--- src/rtl/control_unit_if.sv ---
// control_unit_if
// Bundles the signals between the control unit and the datapath.
//   master : control unit side. It receives IR and SF and drives the
//            control word, the state (for debug) and halted.
//   slave  : datapath side, with the opposite directions.
// Signals:
//   IR[31:0]      instruction word from the instruction register
//   SF[3:0]       status flags {V,C,N,Z}
//   AS            address select (0 ALU, 1 PC)
//   DS[1:0]       data select (00 ALU, 01 B, 10 PC, 11 memory)
//   PS[1:0]       PC function (00 hold, 01 inc, 10 load, 11 PC+PC_in)
//   PC_Sel        PC_in source (0 A bus, 1 K)
//   K_Sel         ALU B source (0 B bus, 1 K)
//   IL, SL        instruction load, status load
//   FS[4:0], C0   ALU function select and carry-in
//   MW, RW        memory write, register-file write
//   DA, SA, SB    register-file addresses
//   K[63:0]       constant
//   state[2:0]    current FSM state
//   halted        high while halted
interface control_unit_if;
   logic [31:0] IR;
   logic [3:0]  SF;
   logic        AS;
   logic [1:0]  DS;
   logic [1:0]  PS;
   logic        PC_Sel;
   logic        K_Sel;
   logic        IL;
   logic        SL;
   logic [4:0]  FS;
   logic        C0;
   logic        MW;
   logic        RW;
   logic [4:0]  DA;
   logic [4:0]  SA;
   logic [4:0]  SB;
   logic [63:0] K;
   logic [2:0]  state;
   logic        halted;

   modport master (
      input  IR, SF,
      output AS, DS, PS, PC_Sel, K_Sel, IL, SL, FS, C0, MW, RW,
             DA, SA, SB, K, state, halted
   );

   modport slave (
      output IR, SF,
      input  AS, DS, PS, PC_Sel, K_Sel, IL, SL, FS, C0, MW, RW,
             DA, SA, SB, K, state, halted
   );
endinterface

--- src/rtl/control_unit.sv ---
// control_unit
// Multi-cycle instruction sequencer. It runs FETCH, DECODE and EXECUTE
// (plus MEM for loads) and decodes the instruction register into a
// control word for the datapath.
// Ports:
//   clk   rising-edge clock for the state register
//   rst   asynchronous, active-high reset that forces the INIT state
//   bus   control_unit_if.master, which carries IR/SF in and the
//         control word, state and halted out
// Parameter:
//   FS_ADD  ALU function code used for load/store address calculation
module control_unit #(
   parameter logic [4:0] FS_ADD = 5'b00010
) (
   input logic            clk,
   input logic            rst,
   control_unit_if.master bus
);

   typedef enum logic [2:0] {
      ST_INIT    = 3'd0,
      ST_FETCH   = 3'd1,
      ST_DECODE  = 3'd2,
      ST_EXECUTE = 3'd3,
      ST_MEM     = 3'd4,
      ST_HALT    = 3'd5
   } state_t;

   localparam logic [5:0] OP_ALUR  = 6'h01;
   localparam logic [5:0] OP_ALUI  = 6'h02;
   localparam logic [5:0] OP_LOAD  = 6'h03;
   localparam logic [5:0] OP_STORE = 6'h04;
   localparam logic [5:0] OP_B     = 6'h05;
   localparam logic [5:0] OP_BCOND = 6'h06;
   localparam logic [5:0] OP_BR    = 6'h07;
   localparam logic [5:0] OP_HALT  = 6'h3F;

   state_t      cur_state;
   state_t      nxt_state;

   logic [5:0]  op;
   logic [4:0]  rd, rn, rm, fs;
   logic [10:0] imm11;
   logic [18:0] imm19;
   logic [25:0] imm26;
   logic [3:0]  cond;
   logic        cond_true;

   assign op    = bus.IR[31:26];
   assign rd    = bus.IR[25:21];
   assign rn    = bus.IR[20:16];
   assign rm    = bus.IR[15:11];
   assign imm11 = bus.IR[15:5];
   assign fs    = bus.IR[4:0];
   assign imm19 = bus.IR[23:5];
   assign cond  = bus.IR[3:0];
   assign imm26 = bus.IR[25:0];

   // Branch condition evaluation. The flags are packed {V,C,N,Z}, so Z is
   // bit 0 and V is bit 3. Codes 8-15 are reserved and never taken.
   always_comb begin
      cond_true = 1'b0;
      case (cond)
         4'd0: cond_true =  bus.SF[0];
         4'd1: cond_true = ~bus.SF[0];
         4'd2: cond_true =  bus.SF[2];
         4'd3: cond_true = ~bus.SF[2];
         4'd4: cond_true =  bus.SF[1];
         4'd5: cond_true = ~bus.SF[1];
         4'd6: cond_true =  bus.SF[3];
         4'd7: cond_true = ~bus.SF[3];
         default: cond_true = 1'b0;
      endcase
   end

   // State register. Reset is asynchronous so an in-flight instruction
   // is abandoned at once. The control word follows the state
   // combinationally, so no write strobe can survive a reset.
   always_ff @(posedge clk or posedge rst) begin
      if (rst) begin
         cur_state <= ST_INIT;
      end else begin
         cur_state <= nxt_state;
      end
   end

   // Control word and next-state decode. Every output starts at zero, and
   // each state or opcode raises only the fields it needs. MEM repeats
   // the load address setup so the memory address stays stable while the
   // read data is written back. Branch offsets are added to the PC that
   // was already incremented in DECODE.
   always_comb begin
      bus.AS     = 1'b0;
      bus.DS     = 2'b00;
      bus.PS     = 2'b00;
      bus.PC_Sel = 1'b0;
      bus.K_Sel  = 1'b0;
      bus.IL     = 1'b0;
      bus.SL     = 1'b0;
      bus.FS     = 5'd0;
      bus.C0     = 1'b0;
      bus.MW     = 1'b0;
      bus.RW     = 1'b0;
      bus.DA     = 5'd0;
      bus.SA     = 5'd0;
      bus.SB     = 5'd0;
      bus.K      = 64'd0;
      bus.halted = 1'b0;
      nxt_state  = ST_INIT;

      case (cur_state)
         ST_INIT: begin
            nxt_state = ST_FETCH;
         end
         ST_FETCH: begin
            bus.AS    = 1'b1;
            bus.DS    = 2'b11;
            bus.IL    = 1'b1;
            nxt_state = ST_DECODE;
         end
         ST_DECODE: begin
            bus.PS    = 2'b01;
            nxt_state = ST_EXECUTE;
         end
         ST_EXECUTE: begin
            nxt_state = ST_FETCH;
            case (op)
               OP_ALUR: begin
                  bus.DA = rd;
                  bus.SA = rn;
                  bus.SB = rm;
                  bus.FS = fs;
                  bus.RW = 1'b1;
                  bus.SL = bus.IR[5];
                  bus.C0 = bus.IR[6];
               end
               OP_ALUI: begin
                  bus.DA    = rd;
                  bus.SA    = rn;
                  bus.FS    = fs;
                  bus.K_Sel = 1'b1;
                  bus.K     = {53'd0, imm11};
                  bus.RW    = 1'b1;
                  bus.SL    = 1'b1;
               end
               OP_LOAD: begin
                  bus.SA    = rn;
                  bus.K     = {53'd0, imm11};
                  bus.K_Sel = 1'b1;
                  bus.FS    = FS_ADD;
                  bus.DS    = 2'b11;
                  nxt_state = ST_MEM;
               end
               OP_STORE: begin
                  bus.SA    = rn;
                  bus.SB    = rd;
                  bus.K     = {53'd0, imm11};
                  bus.K_Sel = 1'b1;
                  bus.FS    = FS_ADD;
                  bus.MW    = 1'b1;
               end
               OP_B: begin
                  bus.K      = {{38{imm26[25]}}, imm26};
                  bus.PC_Sel = 1'b1;
                  bus.PS     = 2'b11;
               end
               OP_BCOND: begin
                  if (cond_true) begin
                     bus.K      = {{45{imm19[18]}}, imm19};
                     bus.PC_Sel = 1'b1;
                     bus.PS     = 2'b11;
                  end
               end
               OP_BR: begin
                  bus.SA = rn;
                  bus.PS = 2'b10;
               end
               OP_HALT: begin
                  nxt_state = ST_HALT;
               end
               default: begin
                  nxt_state = ST_FETCH;
               end
            endcase
         end
         ST_MEM: begin
            bus.SA    = rn;
            bus.K     = {53'd0, imm11};
            bus.K_Sel = 1'b1;
            bus.FS    = FS_ADD;
            bus.DS    = 2'b11;
            bus.DA    = rd;
            bus.RW    = 1'b1;
            nxt_state = ST_FETCH;
         end
         ST_HALT: begin
            bus.halted = 1'b1;
            nxt_state  = ST_HALT;
         end
         default: begin
            nxt_state = ST_INIT;
         end
      endcase
   end

   assign bus.state = cur_state;

endmodule

--- src/flat_wrapper.sv ---
// flat-port wrapper written by rule: the top's interface ports become plain ports
module control_unit_flat 
#(
   parameter logic [4:0] FS_ADD = 5'b00010
)
  (clk, rst, bus_IR, bus_SF, bus_AS, bus_DS, bus_PS, bus_PC_Sel, bus_K_Sel, bus_IL, bus_SL, bus_FS, bus_C0, bus_MW, bus_RW, bus_DA, bus_SA, bus_SB, bus_K, bus_state, bus_halted);
  control_unit_if bus_i ();
  input logic clk;
  input logic rst;
  input wire logic [$bits(bus_i.IR)-1:0] bus_IR;
  input wire logic [$bits(bus_i.SF)-1:0] bus_SF;
  output wire logic [$bits(bus_i.AS)-1:0] bus_AS;
  output wire logic [$bits(bus_i.DS)-1:0] bus_DS;
  output wire logic [$bits(bus_i.PS)-1:0] bus_PS;
  output wire logic [$bits(bus_i.PC_Sel)-1:0] bus_PC_Sel;
  output wire logic [$bits(bus_i.K_Sel)-1:0] bus_K_Sel;
  output wire logic [$bits(bus_i.IL)-1:0] bus_IL;
  output wire logic [$bits(bus_i.SL)-1:0] bus_SL;
  output wire logic [$bits(bus_i.FS)-1:0] bus_FS;
  output wire logic [$bits(bus_i.C0)-1:0] bus_C0;
  output wire logic [$bits(bus_i.MW)-1:0] bus_MW;
  output wire logic [$bits(bus_i.RW)-1:0] bus_RW;
  output wire logic [$bits(bus_i.DA)-1:0] bus_DA;
  output wire logic [$bits(bus_i.SA)-1:0] bus_SA;
  output wire logic [$bits(bus_i.SB)-1:0] bus_SB;
  output wire logic [$bits(bus_i.K)-1:0] bus_K;
  output wire logic [$bits(bus_i.state)-1:0] bus_state;
  output wire logic [$bits(bus_i.halted)-1:0] bus_halted;
  assign bus_i.IR = bus_IR;
  assign bus_i.SF = bus_SF;
  assign bus_AS = bus_i.AS;
  assign bus_DS = bus_i.DS;
  assign bus_PS = bus_i.PS;
  assign bus_PC_Sel = bus_i.PC_Sel;
  assign bus_K_Sel = bus_i.K_Sel;
  assign bus_IL = bus_i.IL;
  assign bus_SL = bus_i.SL;
  assign bus_FS = bus_i.FS;
  assign bus_C0 = bus_i.C0;
  assign bus_MW = bus_i.MW;
  assign bus_RW = bus_i.RW;
  assign bus_DA = bus_i.DA;
  assign bus_SA = bus_i.SA;
  assign bus_SB = bus_i.SB;
  assign bus_K = bus_i.K;
  assign bus_state = bus_i.state;
  assign bus_halted = bus_i.halted;
  control_unit #(.FS_ADD(FS_ADD)) u_core (.clk(clk), .rst(rst), .bus(bus_i));
endmodule
--- config.mk ---
export PLATFORM = ihp-sg13g2
export DESIGN_NAME = control_unit_flat
export DESIGN_NICKNAME = d
export VERILOG_FILES = /design/src/rtl/control_unit_if.sv /design/src/rtl/control_unit.sv /design/src/flat_wrapper.sv
export SDC_FILE = /design/constraint.sdc
export NUM_CORES = 1
export LEC_CHECK = 0
export BUFFER_PORTS_ARGS = -buffer_cell sg13g2_buf_1
export CORE_MARGIN = 30
export CORE_UTILIZATION = 35
export CTS_BUF_LIST = sg13g2_buf_8 sg13g2_buf_16
export CTS_CLUSTER_SIZE = 4
export DETAILED_ROUTE_END_ITERATION = 8
export GPL_ROUTABILITY_DRIVEN = 0
export MAX_ROUTING_LAYER = Metal4
export PLACE_DENSITY = 0.84
export SYNTH_ARGS = -nofsm -noshare
export SYNTH_HDL_FRONTEND = slang
export SYNTH_SLANG_ARGS = --single-unit
--- constraint.sdc ---
create_clock -name clk -period 1.9 [get_ports clk]
set_input_delay 0.095 -clock clk [delete_from_list [all_inputs] [get_ports clk]]
set_output_delay 0.095 -clock clk [all_outputs]
set_load 0.005 [all_outputs]
# After elaboration in Yosys (flattened, before gate mapping)
# Cells that the tools add are included.
# totals
ff_bits	3
input_bits	38
out_inout_bits	100
elab_cells	67
# op_classes
n_eq_ne	20
muxes	34
bitwise	4
n_reduce_logical	8
# op_table
op	n
$pmux W64 S3	1
$pmux W64 S2	1
$mux W64	1
$pmux W5 S2	5
$eq A6 B3 Y1 const B	4
$eq A4 B3 Y1 const B	4
$mux W5	3
$pmux W3 S5	1
$eq A6 B2 Y1 const B	2
$mux W1	11
$eq A4 B2 Y1 const B	2
$pmux W1 S2	4
$pmux W1 S8	1
$pmux W2 S2	2
$reduce_or A2 Y1	4
$eq A3 B2 Y1 const B	2
$eq A3 B3 Y1 const B	2
$eq A6 B1 Y1 const B	1
$eq A6 B6 Y1 const B	1
$pmux W2 S3	1
$pmux W3 S2	1
$reduce_or A5 Y1	1
$eq A4 B1 Y1 const B	1
$logic_not A4 Y1	1
other kinds (5)	9

# Depth between registers and ports, before layout
# Gate-level depths: netlist (run 1).
# logic_depth
word_depth	5
mapped_depth	8
ltp_nobuf	5

# Least setup slack after synthesis (run 1)
# Ideal clock, no wire load.
# synth_path
path_type	reg-to-output
start	register u_core.cur_state[0] (netlist: u_core.bus.state[0])
end	output bus_K[26]
arrival_time_ns	1.316
required_time_ns	1.805
setup_slack_ns	0.489
path_stages_with_launch	7
path_buffers	3
path_cell_list	dfrbpq_1 > nand3b_1 > buf_2 > nor3_2 > buf_2 > a21o_1 > buf_1
# synth_via
elab_chain_len	2
elab_cells_between_ends	3
classes_between	2 x eq/ne; 1 x mux
# synth_lines
item	line	rtl
start, declared	control_unit.sv:38	state_t cur_state;
start signal, assigned	control_unit.sv:83	cur_state <= nxt_state;
$eq A3 B3 Y1 or $eq A3 B2 Y1 (tied branches)	control_unit.sv:111	case (cur_state)
$pmux W64 S2 *	control_unit.sv:111	
end, declared	flat_wrapper.sv:26	output wire logic [$bits(bus_i.K)-1:0] bus_K;
# Every way passes the cells marked *; elsewhere a longest branch is shown, timed or not.

# Worst setup path in the final report (run 1)
# layout_path
start	register u_core.cur_state[0] (netlist: u_core.bus.state[0])
end	output bus_K[35]
# The elaborated chain is that of the path after synthesis.

==> results of run 1 <==
-- metrics by stage --
stage | total power [uW] | hold WS, ps | instances | setup WS [ps]
after floorplan | 274 | 248 | 191 | 489
after global placement | 366 | 308 | 293 | 306
after detailed placement | 375 | 317 | 293 | 254
after CTS | 531 | 220 | 297 | 128
after global routing | 588 | 224 | 300 | 64.0
final | 550 | 218 | 300 | 215
-- logic make-up after synthesis --
logic type                after synthesis  share of synthesized area
DFF                                     3                     0.0801
AOI/OAI and AO/OA                      40                      0.227
and+or+nand+nor                        66                      0.336
buffers and inverters                  77                      0.302
muxes                                   2                     0.0306
xor gates and xnor gates                3                     0.0237
-- cell type report --
cell class	count	area [um^2]	area share
inverter	29	158	0.0600
clock inverter	1	5.44	0.00207
sequential	3	147	0.0558
multi-input combinational	111	1130	0.431
clock buffer	3	70.8	0.0269
timing repair buffer	153	1120	0.425
-- cells in the mapped netlist, types with 4 or more instances --
cell type | instances | area (um^2)
buf_1 | 40 | 290
inv_1 | 29 | 158
nor2b_1 | 16 | 145
nand2_1 | 15 | 109
o21ai_1 | 14 | 127
a22oi_1 | 12 | 130
a21o_1 | 9 | 114
and2_1 | 7 | 63.5
nor2_1 | 6 | 43.5
a21oi_1 | 5 | 45.4
buf_2 | 5 | 45.4
nand2b_1 | 4 | 36.3
-- timing repair --
action	4_1_cts	5_1_grt
setup buffers	0	3
setup endpoints to repair	0	22
hold endpoints to repair	0	0
-- layer usage --
metal,track usage,wire (um),up-vias
Metal1,-,-,796
Metal2,0.172,4630,680
Metal3,0.100,4010,55
Metal4,0,379,0
Metal5,-,0,-
-- how the worst max path moves through the flow --
stage	from	to	slack, ps	cells after the start
after floorplan	u_core.bus.state[0]	bus_K[26]	490	6
final	u_core.bus.state[0]	bus_K[35]	220	8
after global placement	bus_IR[1]	bus_K[45]	310	9
after detailed placement	bus_IR[1]	bus_K[44]	250	9
after global routing	u_core.bus.state[1]	bus_K[44]	60	8
after CTS	u_core.bus.state[0]	bus_K[44]	130	7
-- critical path, cell delays in order (launching register included) --
cell and delay (ps):
dfrbpq_1 260, nand3b_1 150, buf_4 120, nor4_2 150, and2_1 200, a21o_1 170
buf_1 150, buf_1 150, buf_1 120
-- report_power, final --
part / internal [uW] / switching [uW]
registers: 116 / 26.4
clock network: 117 / 29.9
logic: 118 / 142
total: 351 / 198
==> results.rst, run 1 <==
.. list-table::
   :header-rows: 1

   * - Metric
     - Value
   * - Outcome
     - finished clean
   * - Max-cap viol count
     - 0
   * - Iteration-0 DRC count of the detailed router
     - 101
   * - Antenna violations before repair
     - 0
   * - Fraction of final layout cells with drive strength greater than 1
     - 0.0333
   * - Syn Nets
     - 229
   * - Leading cell types in the layout, fill and taps excluded
     - buf_1, inv_1, nor2b_1, nand2_1, o21ai_1
   * - Number of levels the H-tree was split into
     - 1
   * - Actual transition at the worst max-transition pin
     - between 300 and 400 ps
   * - Largest register FFs
     - 3
   * - Relative slew margins
     - 0.877
   * - Post-route clock skew
     - approximately 0.7 ps
   * - Largest fanout on the critical path
     - 8
   * - Number of global-route vias before repair
     - ~1.4k
   * - Half-perimeter wire length of the detailed placement result
     - around 8 mm
   * - Clock transition at the registers of the reported paths
     - around 20 ps
   * - Remaining DRCs
     - 0
   * - Syn avg cell area
     - ~9.6 um^2
   * - Post-synth cell types
     - 29
   * - CTS buffer count
     - 3
   * - Buffer levels on the longest clock path
     - 2
   * - Fillcell total
     - 333
   * - Pwr dens
     - approximately 210 mW/mm^2
   * - Initial core utilization
     - 0.355
   * - Routed wire per std cell
     - approximately 30 um
   * - Placed standard-cell area
     - 0.00253 mm^2
   * - Number of port buffers
     - about 140
   * - Flop2flop setup slack
     - just under 1000 ps
   * - Number of top-level design ports
     - roughly 140
   * - Sequential cell area fraction in the yosys report
     - 0.0801
   * - Die Outline Area
     - approximately 0.018 mm^2
   * - Area of the mapped netlist
     - between 0.0015 and 0.002 mm^2
   * - Final setup fails
     - 0
   * - WP data arrival
     - between 1500 and 2000 ps
   * - R2R depth
     - 6
   * - Most frequent standard cell in the layout excluding fill and tap cells
     - buf_1
   * - Worst flop-to-flop path startpoint
     - u_core.bus.state[0]
   * - Largest net degree at the start of global routing
     - 9
   * - Final hold violation count
     - 0
   * - Period minus WS final
     - between 1500 and 2000 ps
   * - Ant. Diodes
     - 0
   * - Detail Route Antenna Nets
     - 0
   * - Layout Area Growth over Synthesis
     - 43.4%
   * - Setup_tns
     - 0 ps
   * - Row cnt
     - 19
   * - Max Clk Rate
     - 0.594 GHz
   * - Primary flip-flop cell chosen by synthesis mapping
     - dfrbpq_1
   * - Number of max-fanout violations in the final report
     - 0
   * - CTS Root Buffer Type
     - buf_8
   * - Gate count of the mapped netlist
     - 191
   * - Leakage power
     - around 0.17 uW
   * - Number of tapcells
     - 0
   * - Final core occ
     - 0.509
   * - Total via count in the routed design
     - roughly 1.5k
   * - First drt pass iteration count
     - 4
   * - Width of the die
     - roughly 130 um
   * - Worst-case vdd ir drop
     - 0.507 mV
   * - Pins Over Slew Limit
     - 0
   * - TritonCTS clock tree
     - built
   * - Hold WC Path Type
     - input pin to asynchronous set/reset pin
   * - Destination of the worst register-to-register timing path
     - u_core.bus.state[2]
   * - Kind of start point of the critical path
     - flop
   * - Overall fraction of global-route tracks in use
     - 0.0916
   * - Kind of end point of the critical path
     - output pin
   * - Clk sink count
     - 3
   * - First-pass GRT wire length
     - approximately 12 mm
   * - #FFs+latches synth
     - 3
   * - Setup repair after global routing missed its margin
     - false
   * - Area of all placed cells without fillers
     - 0.00263 mm^2
   * - Clock insertion delay at the later pin of the skew report
     - roughly 120 ps
   * - Share of the clock period used by the worst path
     - 0.887
   * - Via-per-instance ratio
     - a little over 5
   * - Placeable core region
     - between 0.005 and 0.006 mm^2
   * - Final #Nets
     - approximately 340
   * - Die H
     - 132 um
   * - CP Data Required Time
     - roughly 1800 ps
   * - Post_cts resized
     - 0
   * - Count of warnings emitted by yosys
     - 1
   * - Category of the most critical setup path
     - flop to output pin
   * - Number of hold buffers added after cts
     - 0
   * - Total overflow reported by the global router
     - 0
   * - Routed Wire Length
     - roughly 9 mm
Note: power is estimated with default switching activity, not from simulation.
==> run 2: changes to the inputs <==
==> constraint.sdc (replaced) <==
create_clock -name clk -period 1.6 [get_ports clk]
set_input_delay 0.08 -clock clk [delete_from_list [all_inputs] [get_ports clk]]
set_output_delay 0.08 -clock clk [all_outputs]
set_load 0.005 [all_outputs]
==> run 2 against run 1 <==
Effect of this change: design area increased by 0.90%; sequential cell count unchanged; critical endpoint is now bus_K[6]; first-iteration DRC count decreased by 23%; hold slack got worse by 21 ps; clock power increased by 18%; sequential power about the same; die area unchanged; via count decreased by 1.2%; largest power group unchanged; cell count increased by 1.0%; power increased by 14%.
==> results.rst, run 2 (synthesis gave the netlist of run 1 again) <==
.. list-table::
   :header-rows: 1

   * - Metric
     - Value
   * - Most prevalent standard cell on the critical path
     - buf_1
   * - Total via count in the routed design
     - 1513 (-1.2%)
   * - Slowest library cell on the worst path
     - nor2b_2
   * - Category of the most critical setup path
     - flop to output pin
   * - Pins Over Slew Limit
     - 0 (unchanged)
   * - Setup repair after global routing missed its margin
     - false
   * - CP Buf/Inv Count
     - 3 (-1)
   * - Period minus WS final
     - between 1000 and 1500 ps
   * - Post-route clock skew
     - 0.0669 ps (-0.631 ps)
   * - Critical Path Source
     - u_core.bus.state[2]
   * - Outcome
     - finished clean
   * - Clk sink count
     - 3 (unchanged)
   * - Leakage power
     - 0.168 uW (-0.90%)
   * - Detail Route Antenna Nets
     - 0 (unchanged)
   * - CTS Root Buffer Type
     - buf_8
   * - Actual transition at the worst max-transition pin
     - 315 ps (+6.18 ps)
   * - Area of all placed cells without fillers
     - 0.00266 mm^2 (+0.90%)
   * - Half-perimeter wire length of the detailed placement result
     - 8.10 mm (+0.49%)
   * - Leading cell types in the layout, fill and taps excluded
     - buf_1, inv_1, nor2b_1, nand2_1, o21ai_1
   * - Layout Area Growth over Synthesis
     - 44.7%
   * - Largest fanout on the critical path
     - 8 (unchanged)
   * - First-pass GRT wire length
     - 12.4 mm (+1.4%)
   * - Width of the die
     - 132 um (unchanged)
   * - Final setup fails
     - 0 (unchanged)
   * - Kind of end point of the critical path
     - output pin
   * - Remaining DRCs
     - 0 (unchanged)
   * - Max-cap viol count
     - 0 (unchanged)
   * - Ant. Diodes
     - 0 (unchanged)
   * - Cell type group with the largest total delay on the critical path
     - simple AND/OR/NAND/NOR gates
   * - CTS buffer count
     - 3 (unchanged)
   * - Pwr dens
     - 236 mW/mm^2 (+13%)
   * - Hold WC Path Type
     - input pin to asynchronous set/reset pin
   * - Routed wire per std cell
     - 29.5 um (-1.8%)
   * - Clock insertion delay at the later pin of the skew report
     - 120 ps (about the same)
   * - Largest net degree at the start of global routing
     - 9 (unchanged)
   * - TritonCTS clock tree
     - built
   * - Final hold violation count
     - 0 (unchanged)
   * - Total overflow reported by the global router
     - 0 (unchanged)
   * - Placed standard-cell area
     - 0.00257 mm^2 (+1.7%)
   * - Fraction of final layout cells with drive strength greater than 1
     - 0.0429 (+0.00957)
   * - Relative slew margins
     - 0.874 (-0.00246)
   * - Total power draw
     - 627 uW (+14%)
   * - Setup_tns
     - 0 ps (unchanged)
   * - Clock transition at the registers of the reported paths
     - 20 ps (about the same)
   * - Max Clk Rate
     - just under 0.7 GHz
   * - Number of global-route vias before repair
     - 1488 (+6.5%)
   * - Slowest Stage Delay on Critical Path
     - 190 ps (-70 ps)
   * - Number of tapcells
     - 0 (unchanged)
   * - Number of placed instances, taps included
     - 299 (+2.0%)
   * - Initial core utilization
     - 0.355 (unchanged)
   * - Number of hold buffers added after cts
     - 0 (unchanged)
   * - Via-per-instance ratio
     - 4.99 (-2.2%)
   * - Overall fraction of global-route tracks in use
     - 0.0923 (+0.000713)
   * - Number of port buffers
     - 137 (unchanged)
   * - Die H
     - 132 um (unchanged)
   * - Number of top-level design ports
     - 138 (unchanged)
   * - Kind of start point of the critical path
     - flop
   * - Worst flop-to-flop path startpoint
     - u_core.bus.state[2]
   * - Number of max-fanout violations in the final report
     - 0 (unchanged)
   * - Final #Nets
     - 342 (+0.88%)
   * - Row cnt
     - 19 (unchanged)
   * - Routed Wire Length
     - 8.94 mm (-0.80%)
   * - CP Data Required Time
     - 1520 ps (-280 ps)
   * - Post-route insts no fill
     - 303 (+1.0%)
   * - Placeable core region
     - 0.00517 mm^2 (unchanged)
   * - Buffer levels on the longest clock path
     - 2 (unchanged)
   * - Most frequent standard cell in the layout excluding fill and tap cells
     - buf_1
   * - Critical path cell sequence
     - buf_1, nor2b_1, nor2b_2, a21o_1, nor2_2, buf_1, o21ai_1, buf_1
   * - Largest register FFs
     - 3 (unchanged)
   * - Die Outline Area
     - 0.0175 mm^2 (unchanged)
   * - WP data arrival
     - 1370 ps (-220 ps)
   * - Share of the clock period used by the worst path
     - 0.904
   * - First drt pass iteration count
     - 4 (unchanged)
   * - Iteration-0 DRC count of the detailed router
     - 78 (-23%)
   * - Worst-case vdd ir drop
     - 0.867 mV (+71%)
   * - Number of levels the H-tree was split into
     - 1 (unchanged)
   * - Antenna violations before repair
     - 0 (unchanged)
## run 2: cell count changes in the layout (fill, tap and decap cells not counted), sizes merged
cell,change
buf,+3
## run 2: area by class of cell
cell class,instances,area (um^2)
Fill cell,335,2510
Multi-Input combinational cell,111,1140
Timing Repair Buffer,156,1140
Inverter,29,158
Sequential cell,3,147
Clock buffer,3,70.8
Clock inverter,1,5.44
## run 2: path summary, 6_finish.rpt
| kind | slack, ps | to | cells after the start |
|---|---|---|---|
| setup / recovery | 150 | bus_K[6] | 8 |
| hold / removal | 200 | u_core.bus.state[0] | 2 |
| setup reg to reg | 780 | u_core.bus.state[2] | 6 |
| hold reg to reg | 400 | u_core.bus.state[1] | 2 |
| max in group asynchronous | 1380 | u_core.bus.state[1] | 2 |
| min in group clk | 300 | u_core.bus.state[2] | 5 |
## run 2: power by group
group          switching, uW  internal, uW
clock network           34.7           139
logic                    176           131
registers               8.34           138
## run 2: per-stage QoR
stage	setup WS [ps]	hold slack [ps]	utilization
after floorplan	204	218	-
after global placement	174	318	0.497
after detailed placement	102	318	0.497
after CTS	88.5	197	0.512
after global routing	44.9	214	0.514
final	154	197	0.514
## run 2: timing repair
item,4_1_cts,5_1_grt
setup buffers,0,0
setup endpoints to repair,0,27
gates resized for setup,0,4
## run 2: worst reg2reg max path: cells and delay by family (launching register included)
kind	cells	stage delay, ps
buffers and inverters	3	250
AO/OA/AOI/OAI	1	60
flip-flops	1	170
AND/OR/NAND/NOR	2	230
## run 2: layer usage
metal,global-route usage,vias up,wire length (um)
Metal1,-,804,-
Metal2,0.172,674,4760
Metal3,0.101,35,4020
Metal4,0.00157,0,160
Metal5,-,-,0
==> run 3: changes to the inputs <==
==> constraint.sdc (replaced) <==
create_clock -name clk -period 1.6 [get_ports clk]
set_input_delay 0.16 -clock clk [delete_from_list [all_inputs] [get_ports clk]]
set_output_delay 0.16 -clock clk [all_outputs]
set_load 0.005 [all_outputs]
==> run 3 against run 2 <==
Effect of this change: combinational power up 6%; clock power up 2%; largest power group unchanged; wire length up 2.6%; largest cell class is now buffers; power up 3.2%; sequential cell count unchanged; fmax down 5.7%; via count up 0.93%.
==> results.rst, run 3 (synthesis gave the netlist of run 1 again) <==
.. list-table::
   :header-rows: 1

   * - Metric
     - Value
   * - Outcome
     - finished clean
   * - Pwr dens
     - 214 mW/mm^2 (-9.3%)
   * - Total via count in the routed design
     - 1527 (+0.93%)
   * - Total power draw
     - 647 uW (+3.2%)
   * - First-pass GRT wire length
     - 12.5 mm (+0.99%)
   * - Hold WC Path Type
     - input pin to asynchronous set/reset pin
   * - Number of top-level design ports
     - 138 (unchanged)
   * - Worst-case vdd ir drop
     - 1.58 mV (+82%)
   * - Final #Nets
     - 347 (+1.5%)
   * - Max-cap viol count
     - 0 (unchanged)
   * - Destination of the worst register-to-register timing path
     - u_core.bus.state[2]
   * - Metal4 wire length
     - 183 um (+14%)
   * - Most prevalent standard cell on the critical path
     - buf_16
   * - TritonCTS clock tree
     - built
   * - Half-perimeter wire length of the detailed placement result
     - 8.12 mm (+0.25%)
   * - Overall fraction of global-route tracks in use
     - 0.0931 (+0.000713)
   * - Share of the clock period used by the worst path
     - 0.959 (+0.0551)
   * - Kind of end point of the critical path
     - output pin
   * - Layout Area Growth over Synthesis
     - 64.6%
   * - Most frequent standard cell in the layout excluding fill and tap cells
     - buf_1
   * - Remaining DRCs
     - 0 (unchanged)
   * - Clk sink count
     - 3 (unchanged)
   * - Category of the most critical setup path
     - input pin to output pin
   * - Number of max-fanout violations in the final report
     - 0 (unchanged)
   * - Max Clk Rate
     - 0.652 GHz (-5.7%)
   * - Critical path cell sequence
     - buf_16, mux4_1, xnor2_1, nor4_2, and2_1, a21o_1, buf_8, buf_16, buf_16, buf_16, buf_8
   * - Placeable core region
     - 0.00517 mm^2 (unchanged)
   * - Area of all placed cells without fillers
     - 0.00302 mm^2 (+14%)
   * - Flop2flop setup slack
     - 690 ps (-90 ps)
   * - R2R depth
     - 6 (unchanged)
   * - Hold slack
     - 293 ps (+95.8 ps)
   * - Largest fanout on the critical path
     - 8 (unchanged)
   * - Total overflow reported by the global router
     - 0 (unchanged)
   * - Buffer levels on the longest clock path
     - 2 (unchanged)
   * - CTS buffer count
     - 3 (unchanged)
   * - WP data arrival
     - 1370 ps (about the same)
   * - CTS Root Buffer Type
     - buf_8
   * - Number of global-route vias before repair
     - 1513 (+1.7%)
   * - Leading cell types in the layout, fill and taps excluded
     - buf_1, inv_1, nor2b_1, nand2_1, o21ai_1
   * - Initial core utilization
     - 0.355 (unchanged)
   * - Number of hold buffers added after cts
     - 0 (unchanged)
   * - Clock transition at the registers of the reported paths
     - 20 ps (about the same)
   * - Pins Over Slew Limit
     - 0 (unchanged)
   * - Setup_tns
     - 0 ps (unchanged)
   * - Placed standard-cell area
     - 0.00267 mm^2 (+3.7%)
   * - Width of the die
     - 132 um (unchanged)
   * - First drt pass iteration count
     - 4 (unchanged)
   * - Routed wire per std cell
     - 29.8 um (+0.96%)
   * - Largest register FFs
     - 3 (unchanged)
   * - Final hold violation count
     - 0 (unchanged)
   * - Wire length on Metal2
     - 4.98 mm (+4.6%)
   * - Detail Route Antenna Nets
     - 0 (unchanged)
   * - Slowest Stage Delay on Critical Path
     - 220 ps (+30 ps)
   * - Actual transition at the worst max-transition pin
     - 307 ps (-8.34 ps)
   * - Final setup fails
     - 0 (unchanged)
   * - Slowest library cell on the worst path
     - mux4_1
   * - Ant. Diodes
     - 0 (unchanged)
   * - Antenna violations before repair
     - 0 (unchanged)
   * - Period minus WS final
     - 1530 ps (+88.2 ps)
   * - Number of tapcells
     - 0 (unchanged)
   * - Number of port buffers
     - 137 (unchanged)
   * - Metal3 Wirelength
     - 4.01 mm (-0.20%)
   * - Fraction of final layout cells with drive strength greater than 1
     - 0.104 (+0.0610)
   * - Post-route clock skew
     - 1.79 ps (+1.72 ps)
   * - Die H
     - 132 um (unchanged)
   * - CP Data Required Time
     - 1440 ps (-80 ps)
   * - Worst flop-to-flop path startpoint
     - u_core.bus.state[2]
   * - Largest net degree at the start of global routing
     - 9 (unchanged)
   * - Number of levels the H-tree was split into
     - 1 (unchanged)
   * - Die Outline Area
     - 0.0175 mm^2 (unchanged)
   * - Relative slew margins
     - 0.878 (+0.00333)
   * - Clock insertion delay at the later pin of the skew report
     - 120 ps (about the same)
   * - Kind of start point of the critical path
     - input pin
   * - Iteration-0 DRC count of the detailed router
     - 94 (+21%)
   * - Row cnt
     - 19 (unchanged)
   * - Via-per-instance ratio
     - 4.96 (-0.71%)
   * - Leakage power
     - 0.154 uW (-8.2%)
   * - Routed Wire Length
     - 9.18 mm (+2.6%)
-- run 3: worst max path at each step --
stage | endpoint | cells past startpoint | startpoint | slack, ps
6_report | bus_K[35] | 11 | bus_IR[1] | 70
5_1_grt | bus_K[42] | 11 | bus_IR[1] | -3
4_1_cts | bus_K[49] | 11 | bus_IR[1] | 50
3_5_place_dp | bus_K[9] | 10 | bus_IR[1] | -50
3_3_place_gp | bus_K[10] | 10 | bus_IR[1] | -20
2_1_floorplan | bus_K[26] | 7 | bus_IR[1] | 100
-- run 3: power breakdown --
part	internal, uW	total (uW)	switching [uW]
Clock	139	178	39.3
Combinational	144	325	181
Sequential	138	144	6.41
-- run 3: worst max-delay path: cells and delay by family --
| kind | cells | cell delay (ps) |
|---|---|---|
| buf+inv | 6 | 430 |
| simple gates | 2 | 330 |
| mux | 1 | 220 |
| xor+xnor | 1 | 120 |
| compound gates | 1 | 120 |
-- run 3: layout make-up --
type	instances	area, um^2
fill	317	2150
timing repair buffer	161	1490
multi-input combinational	111	1150
inverter	29	158
sequential	3	147
clock buffer	3	70.8
clock inverter	1	5.44
-- run 3: metal layers --
layer | track usage | up-vias | part of all wire
Metal5 | - | - | 0
Metal4 | 0 | 0 | 0.020
Metal3 | 0.103 | 36 | 0.44
Metal2 | 0.173 | 675 | 0.54
Metal1 | - | 816 | -
-- run 3: what timing repair did --
action | 4_1_cts | 5_1_grt
setup buffers | 0 | 1
resized for setup | 1 | 32
setup endpoints to repair | 19 | 19
pin swaps | 1 | 6
-- run 3: metrics by stage --
stage,setup WS (ps),util,std cells
floorplan,104,-,191
global placement,-18.0,0.516,303
detailed placement,-54.4,0.516,303
CTS,47.1,0.531,307
global route,-3.34,0.585,308
finish,65.9,0.585,308
